<file path="src/rtl/naxi_slv_fifo.sv">
// Synchronous command FIFO used for the read and write command queues.
// Ports:
//   clk, rst     clock, synchronous active-low reset (pointers/count only)
//   push_i       write push_data_i when not full
//   pop_i        drop the head entry when not empty
//   head_o       current head entry (valid while !empty_o)
//   full_o       occupancy == DEPTH
//   empty_o      occupancy == 0
// full_o / empty_o depend only on the registered count, so a push on a full
// FIFO is refused even when a pop happens in the same cycle.
module naxi_slv_fifo #(
    parameter int WIDTH = 8,
    parameter int DEPTH = 4
) (
    input  logic             clk,
    input  logic             rst,
    input  logic             push_i,
    input  logic [WIDTH-1:0] push_data_i,
    input  logic             pop_i,
    output logic [WIDTH-1:0] head_o,
    output logic             full_o,
    output logic             empty_o
);

    localparam int AW = $clog2(DEPTH);

    logic [WIDTH-1:0] store_q [DEPTH];
    logic [AW-1:0]    wptr_q, wptr_d;
    logic [AW-1:0]    rptr_q, rptr_d;
    logic [AW:0]      cnt_q, cnt_d;
    logic             do_push, do_pop;

    assign full_o  = (cnt_q == (AW+1)'(DEPTH));
    assign empty_o = (cnt_q == '0);
    assign head_o  = store_q[rptr_q];
    assign do_push = push_i && !full_o;
    assign do_pop  = pop_i && !empty_o;

    always_comb begin
        wptr_d = wptr_q;
        rptr_d = rptr_q;
        cnt_d  = cnt_q;
        if (do_push) wptr_d = wptr_q + AW'(1);
        if (do_pop)  rptr_d = rptr_q + AW'(1);
        case ({do_push, do_pop})
            2'b10:   cnt_d = cnt_q + (AW+1)'(1);
            2'b01:   cnt_d = cnt_q - (AW+1)'(1);
            default: cnt_d = cnt_q;
        endcase
    end

    always_ff @(posedge clk) begin
        if (!rst) begin
            wptr_q <= '0;
            rptr_q <= '0;
            cnt_q  <= '0;
        end else begin
            wptr_q <= wptr_d;
            rptr_q <= rptr_d;
            cnt_q  <= cnt_d;
        end
    end

    always_ff @(posedge clk) begin
        if (do_push) store_q[wptr_q] <= push_data_i;
    end

endmodule

</file>
<file path="config.mk">
export PLATFORM = asap7
export DESIGN_NAME = naxi_slv_fifo
export DESIGN_NICKNAME = d
export VERILOG_FILES = /design/src/rtl/naxi_slv_fifo.sv
export SDC_FILE = /design/constraint.sdc
export NUM_CORES = 1
export LEC_CHECK = 0
export BUFFER_PORTS_ARGS = -buffer_cell BUFx4_ASAP7_75t_R
export CAP_MARGIN = 20
export CORE_MARGIN = 0.75
export CORE_UTILIZATION = 40
export CORNER = TC
export DETAILED_ROUTE_END_ITERATION = 8
export PLACE_DENSITY = 0.71
export SYNTH_ARGS = -nofsm -noshare
export SYNTH_HDL_FRONTEND = slang
export SYNTH_SLANG_ARGS = --single-unit
</file>
<file path="constraint.sdc">
# times in ps, capacitances in fF
create_clock -name clk -period 490 [get_ports clk]
set_input_delay 49 -clock clk [delete_from_list [all_inputs] [get_ports clk]]
set_output_delay 49 -clock clk [all_outputs]
set_load 10 [all_outputs]
</file>
<file path="asap7_excerpts/config.mk">
# From asap7/config.mk (excerpt)
# A value set with ?= is a default, which the design's own settings replace.
export DONT_USE_CELLS          = *x1p*_ASAP7* *xp*_ASAP7*
export DONT_USE_CELLS          += SDF* ICG*
export IO_PLACER_H             ?= M4
export IO_PLACER_V             ?= M5
export MIN_ROUTING_LAYER       ?= M2
export MIN_CLK_ROUTING_LAYER   ?= M4
export MAX_ROUTING_LAYER       ?= M7
</file>
<file path="asap7_excerpts/tech.lef">
# From asap7/lef/asap7_tech_1x_201209.lef (excerpt)
LAYER M1
  TYPE ROUTING ;
  DIRECTION VERTICAL ;
  PITCH 0.036 ;
  WIDTH 0.018 ;
END M1
LAYER M2
  TYPE ROUTING ;
  DIRECTION HORIZONTAL ;
  WIDTH 0.018 ;
  PITCH 0.045 0.036 ;
END M2
LAYER M3
  TYPE ROUTING ;
  DIRECTION VERTICAL ;
  PITCH 0.036 ;
  WIDTH 0.018 ;
END M3
LAYER M4
  TYPE ROUTING ;
  DIRECTION HORIZONTAL ;
  PITCH 0.048 ;
  WIDTH 0.024 ;
END M4
LAYER M5
  TYPE ROUTING ;
  DIRECTION VERTICAL ;
  PITCH 0.048 ;
  WIDTH 0.024 ;
END M5
LAYER M6
  TYPE ROUTING ;
  DIRECTION HORIZONTAL ;
  PITCH 0.064 ;
  WIDTH 0.032 ;
END M6
LAYER M7
  TYPE ROUTING ;
  DIRECTION VERTICAL ;
  PITCH 0.064 ;
  WIDTH 0.032 ;
  TYPE ROUTING ;
  DIRECTION VERTICAL ;
END M7
# From asap7/lef/asap7sc7p5t_28_R_1x_220121a.lef (excerpt)
SITE asap7sc7p5t
  CLASS CORE ;
  SIZE 0.054 BY 0.270 ;
END asap7sc7p5t
</file>
<file path="asap7_excerpts/setRC.tcl">
# From asap7/setRC.tcl (excerpt)
# Resistance in kohm and capacitance in fF, per um of wire. Final timing uses extracted values instead.
set_layer_rc -layer M2 -resistance 4.62311E-02 -capacitance 1.84542E-01
set_layer_rc -layer M3 -resistance 3.63251E-02 -capacitance 1.53955E-01
set_layer_rc -layer M4 -resistance 2.03083E-02 -capacitance 1.89434E-01
set_layer_rc -layer M5 -resistance 1.93005E-02 -capacitance 1.71593E-01
set_layer_rc -layer M6 -resistance 1.18619E-02 -capacitance 1.76146E-01
set_layer_rc -layer M7 -resistance 1.25311E-02 -capacitance 1.47030E-01
set_wire_rc -signal -resistance 3.23151E-02 -capacitance 1.73323E-01
set_wire_rc -clock -resistance 5.13971E-02 -capacitance 1.44549E-01
</file>
<file path="asap7_excerpts/cells.lib">
/* Excerpt of the cell library that the flow read, with its values unchanged. Cells: for some kinds
   of gate, the type with the most instances after synthesis. It also covers part of the worst setup
   path after synthesis. Delay tables are given for some arcs of that path, cut to the rows and
   columns near its slews and loads. Of an arc's conditions, only those that set its delay on the
   path are kept. All files have the units and conditions of the first. Everything else is left out.
   */
/* asap7/lib/NLDM/asap7sc7p5t_AO_RVT_TT_nldm_211120.lib.gz */
library (asap7sc7p5t_AO_RVT_TT_nldm_211120) {
  delay_model : table_lookup;
  capacitive_load_unit (1,ff);
  leakage_power_unit : "1pW";
  time_unit : "1ps";
  voltage_unit : "1V";
  input_threshold_pct_fall : 50;
  input_threshold_pct_rise : 50;
  nom_temperature : 25;
  nom_voltage : 0.7;
  output_threshold_pct_fall : 50;
  output_threshold_pct_rise : 50;
  slew_lower_threshold_pct_fall : 10;
  slew_lower_threshold_pct_rise : 10;
  slew_upper_threshold_pct_fall : 90;
  slew_upper_threshold_pct_rise : 90;
  operating_conditions (PVT_0P7V_25C) {
    process : 1;
    temperature : 25;
    voltage : 0.7;
  }
  lu_table_template (delay_template_7x7_x1) {
    variable_1 : input_net_transition;
    variable_2 : total_output_net_capacitance;
  }
  cell (AO21x1_ASAP7_75t_R) {
    area : 0.08748;
    leakage_power () {
      value : 121.333;
    }
    pin (Y) {
      direction : output;
      function : "(A1 * A2) + (B)";
      max_capacitance : 46.08;
      timing () {
        related_pin : "B";
        timing_sense : positive_unate;
        timing_type : combinational;
        when : "(!A1 * A2)";
        cell_fall (delay_template_7x7_x1) {
          index_1 ("10, 20, 40");
          index_2 ("5.76, 11.52");
          values ( \
            "40.0511, 58.8442", \
            "42.6057, 61.4042", \
            "47.1668, 65.987" \
          );
        }
      }
    }
    pin (A1) {
      direction : input;
      capacitance : 0.556025;
    }
    pin (A2) {
      direction : input;
      capacitance : 0.57002;
    }
    pin (B) {
      direction : input;
      capacitance : 0.570737;
    }
  }
}
/* asap7/lib/NLDM/asap7sc7p5t_INVBUF_RVT_TT_nldm_220122.lib.gz */
library (asap7sc7p5t_INVBUF_RVT_TT_nldm_211120) {
  lu_table_template (delay_template_7x7_x1) {
    variable_1 : input_net_transition;
    variable_2 : total_output_net_capacitance;
  }
  cell (BUFx2_ASAP7_75t_R) {
    area : 0.0729;
    pin (Y) {
      direction : output;
      function : "A";
      max_capacitance : 92.16;
      timing () {
        related_pin : "A";
        timing_sense : positive_unate;
        timing_type : combinational;
        cell_rise (delay_template_7x7_x1) {
          index_1 ("10, 20");
          index_2 ("2.88, 5.76");
          values ( \
            "22.2233, 28.3809", \
            "25.515, 31.5351" \
          );
        }
      }
    }
    pin (A) {
      direction : input;
      capacitance : 0.534279;
    }
  }
  cell (BUFx3_ASAP7_75t_R) {
    area : 0.08748;
    pin (Y) {
      direction : output;
      function : "A";
      max_capacitance : 92.16;
      timing () {
        related_pin : "A";
        timing_sense : positive_unate;
        timing_type : combinational;
        cell_rise (delay_template_7x7_x1) {
          index_1 ("10, 20, 40");
          index_2 ("5.76, 11.52");
          values ( \
            "23.7218, 31.6066", \
            "26.961, 34.7612", \
            "32.3295, 40.228" \
          );
        }
      }
    }
    pin (A) {
      direction : input;
      capacitance : 0.62959;
    }
  }
  cell (INVx1_ASAP7_75t_R) {
    area : 0.04374;
    leakage_power () {
      value : 51.1588;
    }
    pin (Y) {
      direction : output;
      function : "!A";
      max_capacitance : 46.08;
    }
    pin (A) {
      direction : input;
      capacitance : 0.619928;
    }
  }
}
/* asap7/lib/NLDM/asap7sc7p5t_OA_RVT_TT_nldm_211120.lib.gz */
library (asap7sc7p5t_OA_RVT_TT_nldm_211120) {
  lu_table_template (delay_template_7x7_x1) {
    variable_1 : input_net_transition;
    variable_2 : total_output_net_capacitance;
  }
  cell (OA211x2_ASAP7_75t_R) {
    area : 0.11664;
    pin (Y) {
      direction : output;
      function : "(A1 * B * C) + (A2 * B * C)";
      max_capacitance : 92.16;
      timing () {
        related_pin : "B";
        timing_sense : positive_unate;
        timing_type : combinational;
        when : "(A1 * A2 * C)";
        cell_fall (delay_template_7x7_x1) {
          index_1 ("5, 10, 20, 40");
          index_2 ("1.44, 2.88, 5.76");
          values ( \
            "35.09, 39.0991, 45.5272", \
            "36.8354, 40.8781, 47.2683", \
            "40.1358, 44.159, 50.5925", \
            "47.7278, 51.6978, 58.1822" \
          );
        }
      }
    }
    pin (A1) {
      direction : input;
      capacitance : 0.488092;
    }
    pin (A2) {
      direction : input;
      capacitance : 0.516908;
    }
    pin (B) {
      direction : input;
      capacitance : 0.393812;
    }
    pin (C) {
      direction : input;
      capacitance : 0.404454;
    }
  }
}
/* asap7/lib/NLDM/asap7sc7p5t_SEQ_RVT_TT_nldm_220123.lib */
library (asap7sc7p5t_SEQ_RVT_TT_nldm_220123) {
  lu_table_template (delay_template_7x7) {
    variable_1 : input_net_transition;
    variable_2 : total_output_net_capacitance;
  }
  cell (DFFHQNx1_ASAP7_75t_R) {
    area : 0.2916;
    leakage_power () {
      value : 229.737;
    }
    pin (QN) {
      direction : output;
      function : "IQN";
      max_capacitance : 46.08;
      timing () {
        related_pin : "CLK";
        timing_sense : non_unate;
        timing_type : rising_edge;
        cell_rise (delay_template_7x7) {
          index_1 ("5, 10");
          index_2 ("0.72, 1.44");
          values ( \
            "46.8856, 51.7585", \
            "48.6113, 53.4897" \
          );
        }
      }
    }
    pin (CLK) {
      direction : input;
      capacitance : 0.474736;
    }
    pin (D) {
      direction : input;
      capacitance : 0.558822;
    }
    ff (IQN,IQNN) {
      clocked_on : "CLK";
      next_state : "!D";
    }
  }
}
/* asap7/lib/NLDM/asap7sc7p5t_SIMPLE_RVT_TT_nldm_211120.lib.gz */
library (asap7sc7p5t_SIMPLE_RVT_TT_nldm_211120) {
  lu_table_template (delay_template_7x7_x1) {
    variable_1 : input_net_transition;
    variable_2 : total_output_net_capacitance;
  }
  cell (AND3x1_ASAP7_75t_R) {
    area : 0.08748;
    leakage_power () {
      value : 100.76;
    }
    pin (Y) {
      direction : output;
      function : "(A * B * C)";
      max_capacitance : 46.08;
    }
    pin (A) {
      direction : input;
      capacitance : 0.589755;
    }
    pin (B) {
      direction : input;
      capacitance : 0.553015;
    }
    pin (C) {
      direction : input;
      capacitance : 0.55229;
    }
  }
  cell (NAND2x1_ASAP7_75t_R) {
    area : 0.08748;
    pin (Y) {
      direction : output;
      function : "(!A) + (!B)";
      max_capacitance : 46.08;
      timing () {
        related_pin : "B";
        timing_sense : negative_unate;
        timing_type : combinational;
        cell_fall (delay_template_7x7_x1) {
          index_1 ("20, 40");
          index_2 ("0.72, 1.44");
          values ( \
            "10.2158, 13.1088", \
            "12.9037, 16.8992" \
          );
        }
      }
    }
    pin (A) {
      direction : input;
      capacitance : 0.990183;
    }
    pin (B) {
      direction : input;
      capacitance : 0.990331;
    }
  }
}
</file>
-- Cells and area after synthesis, for the excerpt's cell types
- cells by type (cell type ; number ; area of all instances (µm²)):
    DFFHQNx1 ; 41 ; 11.956
    INVx1 ; 32 ; 1.400
    AO21x1 ; 24 ; 2.100
    AND3x1 ; 22 ; 1.925
    NAND2x1 ; 19 ; 1.662
    OA211x2 ; 12 ; 1.400
    BUFx3 ; 4 ; 0.350
    BUFx2 ; 3 ; 0.219
    types not in the excerpt (17) ; 72 ; 7.859
    total ; 229 ; 28.868

-- Slew, load and delay along the worst setup path after synthesis
No wires, ideal clock.
- kind: reg-to-output
- clock arrival at the launching flip-flop: 0.0 ps
- arcs (cell type ; arc ; edges ; input transition (ps) ; fanout ; output load (fF) ; cell delay (ps) ; arrival at the output (ps)):
    DFFHQNx1 ; CLK to QN ; rise to rise ; 0.0 ; 1 ; 0.53 ; 43.9 ; 43.9
    BUFx2 ; A to Y ; rise to rise ; 16.1 ; 5 ; 3.68 ; 25.9 ; 69.8
    BUFx3 ; A to Y ; rise to rise ; 20.1 ; 10 ; 9.89 ; 32.6 ; 102.4
    NAND2x1 ; B to Y ; rise to fall ; 32.9 ; 1 ; 0.39 ; 10.3 ; 112.7
    OA211x2 ; B to Y ; fall to fall ; 11.6 ; 1 ; 0.57 ; 34.9 ; 147.6
    AO21x1 ; B to Y ; fall to fall ; 12.6 ; 1 ; 10.00 ; 54.6 ; 202.2
- arrival time: 202.2 ps
- data required time: 441.0 ps
- path slack: 238.8 ps

==> out/results.tsv <==
metric	value	unit
Antenna Nets Post-Route	0	
CP arrival	284	ps
relative max-transition margin	0.645	
post-CTS setup buffers	0	
Yosys top cell area share	0.414	
M3 wire len	214	um
Clock Skew	5.85	ps
IO buf count	21	
combinational power share	0.332	
mean post-synth cell area	0.126	um^2
Starting Density	0.407	
CP endpoint kind	primary output	
drt first-iter violations	27	
critical path buffer and inverter count	2	
wirelength, routed	459	um
Sinks on Clock Net	41	
row cnt	31	
global-route wire length before repair	770	um
Synth area leaders	DFFHQNx1 41%, AO21x1 7.3%, AND3x1 6.7%	
Die Width	10.0	um
pwr dens	9650	nW/um^2
Setup TNS	0	ps
Max IR drop VDD	1.89	mV
worst r2r src	wptr_q[0]	
io pins	22	
Synthesis Warnings	1	
Pint	209	uW
Netlist Area Pre-Place	28.9	um^2
Worst-Skew Late Latency	55	ps
Worst-path clk slew	38	ps
max_cap viols	0	
CTS tree	done	
routability cong.	0.526	
post-cts sizing count	0	
commonest non-fill, non-tap cell in the layout	DFFHQNx1	
# setup viols final	0	
Die ar.	99.9	um^2
Area Growth Syn to Fin	9.90	%
most frequent cells in the layout	41 x DFFHQNx1, 32 x INVx1, 24 x AO21x1, 22 x AND3x1, 21 x BUFx4	
Crit Path Class	flip-flop to primary output	
CP cell instances	BUFx3 -> NAND2x1 -> OA211x2 -> AO21x1 -> BUFx4	
DRT Pass-1 Iters	2	
routed vias	1804	
Cells after Synth	229	
Final Net Count	256	
M4 routed WL	27	um
WL/cell	1.50	um
maximum root-to-sink buffer count	2	
final hold violation count	0	
fmax	3000	MHz
Sw Share	0.316	
largest net degree at the start of global routing	33	
Inserted Diodes	0	
Seq/Total Area, Yosys	0.414	
delay of the slowest critical-path stage	56	ps
M2 WL	196	um
Hold Path Class	input port to flip-flop	
gr usage total	0.0616	
routed vias/inst	5.90	
Synth area leader	DFFHQNx1	
HPWL Detailed	326	um
vias in the first global route	1712	
FF-to-FF path depth	4	
post-synth net total	241	
hold slack	18.5	ps
Worst Tran Pin Value	114	ps
die height	10.0	um
Critical Path Slowest Stage Cell	DFFHQNx1	
Startpoint Class	flip-flop	
Pleak	25.7	nW
fin crit period	333	ps
cts bufs inserted	5	
Critical Path RT	441	ps
final worst-path cycle share	0.679	
RR Endpoint	store_q[1][3]	
status	finished clean	
number of synthesized register bits	41	
Unique masters post-synth	25	
P_sw	96.6	uW
final slew viol count	0	
Clk pwr share	0.167	
Root Buffer	BUFx2	
Max FO, Critical Path	32	
total grt overflow	0	
Crit path max-delay family	buffers and inverters	
hold depth	2	
worst reg-to-reg setup slack	226	ps
sequential power share	0.501	
drt drc	0	
total core area	71.0	um^2
RSZ-0062 raised after global routing	false	
# H-tree levels	2	
cts hold-fix bufs	0	
worst min-delay path startpoint	rst	
share of cells above drive strength 1	0.328	
logic make-up after synthesis:
logic type,count (synthesis),synth area share
compound gates,68,0.237
xor+xnor,2,0.0116
buf+inv,47,0.114
flops,41,0.414
simple gates,71,0.223
worst register-to-register path: cells and delay by family (launching register included):
kind	cells	stage delay, ps
flip-flops	1	105
buffers and inverters	1	18
AO/OA/AOI/OAI	2	90
AND/OR/NAND/NOR	1	41
Yosys cell counts:
library cell	n
XOR2x2	1
OR2x2	3
AO21x2	18
DFFHQNx1	41
OAI21x1	2
AND2x2	2
BUFx6f	5
INVx2	1
NAND2x2	2
NAND2x1	19
OA211x2	12
OA21x2	10
AND3x1	22
XOR2x1	1
NOR2x1	18
AOI21x1	1
OR3x1	3
BUFx2	3
BUFx3	4
BUFx12f	2
INVx1	32
NOR2x2	1
AO21x1	24
AND2x4	1
AOI22x1	1
how the worst max path moves through the flow:
stage	startpoint	endpoint	slack (ps)	cells past startpoint
2_1_floorplan	flip-flop	head_o[0]	239	5
3_3_place_gp	flip-flop	head_o[3]	225	5
3_5_place_dp	flip-flop	head_o[2]	225	5
4_1_cts	flip-flop	head_o[3]	157	5
5_1_grt	flip-flop	head_o[5]	142	5
6_report	flip-flop	head_o[2]	157	5
stage by stage:
stage | power, mW | util | setup slack, ps | instances | area, um^2
after floorplan | 0.246 | - | 239 | 229 | 28.9
after global placement | 0.259 | 0.438 | 225 | 299 | 31.1
after detailed placement | 0.260 | 0.438 | 225 | 299 | 31.1
after CTS | 0.307 | 0.447 | 157 | 306 | 31.7
after global routing | 0.317 | 0.447 | 142 | 306 | 31.7
final | 0.306 | 0.447 | 157 | 306 | 31.7
power groups by stage:
| stage | logic, mW | clock network, mW | registers, mW |
|---|---|---|---|
| 2_1_floorplan | 0.0904 | 0 | 0.155 |
| 3_3_place_gp | 0.101 | 0 | 0.158 |
| 3_5_place_dp | 0.102 | 0 | 0.158 |
| 4_1_cts | 0.102 | 0.0519 | 0.153 |
| 5_1_grt | 0.107 | 0.0551 | 0.155 |
| 6_report | 0.102 | 0.0511 | 0.153 |
registers in the layout (all words and copies together) (netlist names), named ones only:
signal,cells
wptr_q,2
store_q,32
cnt_q,3
rptr_q,2
routing by layer:
metal / track usage / up-vias / share of wire
M1: - / 772 / -
M2: 0.138 / 953 / 0.43
M3: 0.114 / 58 / 0.47
M4: 0.0206 / 21 / 0.059
M5: 0.0292 / 0 / 0.041
M6: 0 / 0 / 0
M7: 0 / - / 0
cell type report:
class / count / area, um^2
inverters: 33 / 1.46
repair buffers: 22 / 2.23
fillers: 387 / 39.2
clock buffers: 6 / 0.569
flip-flops and latches: 41 / 12.0
multi-input cells: 141 / 13.6
well taps: 62 / 1.81
clock inverters: 1 / 0.0729
Note: power is estimated with default switching activity, not from simulation.
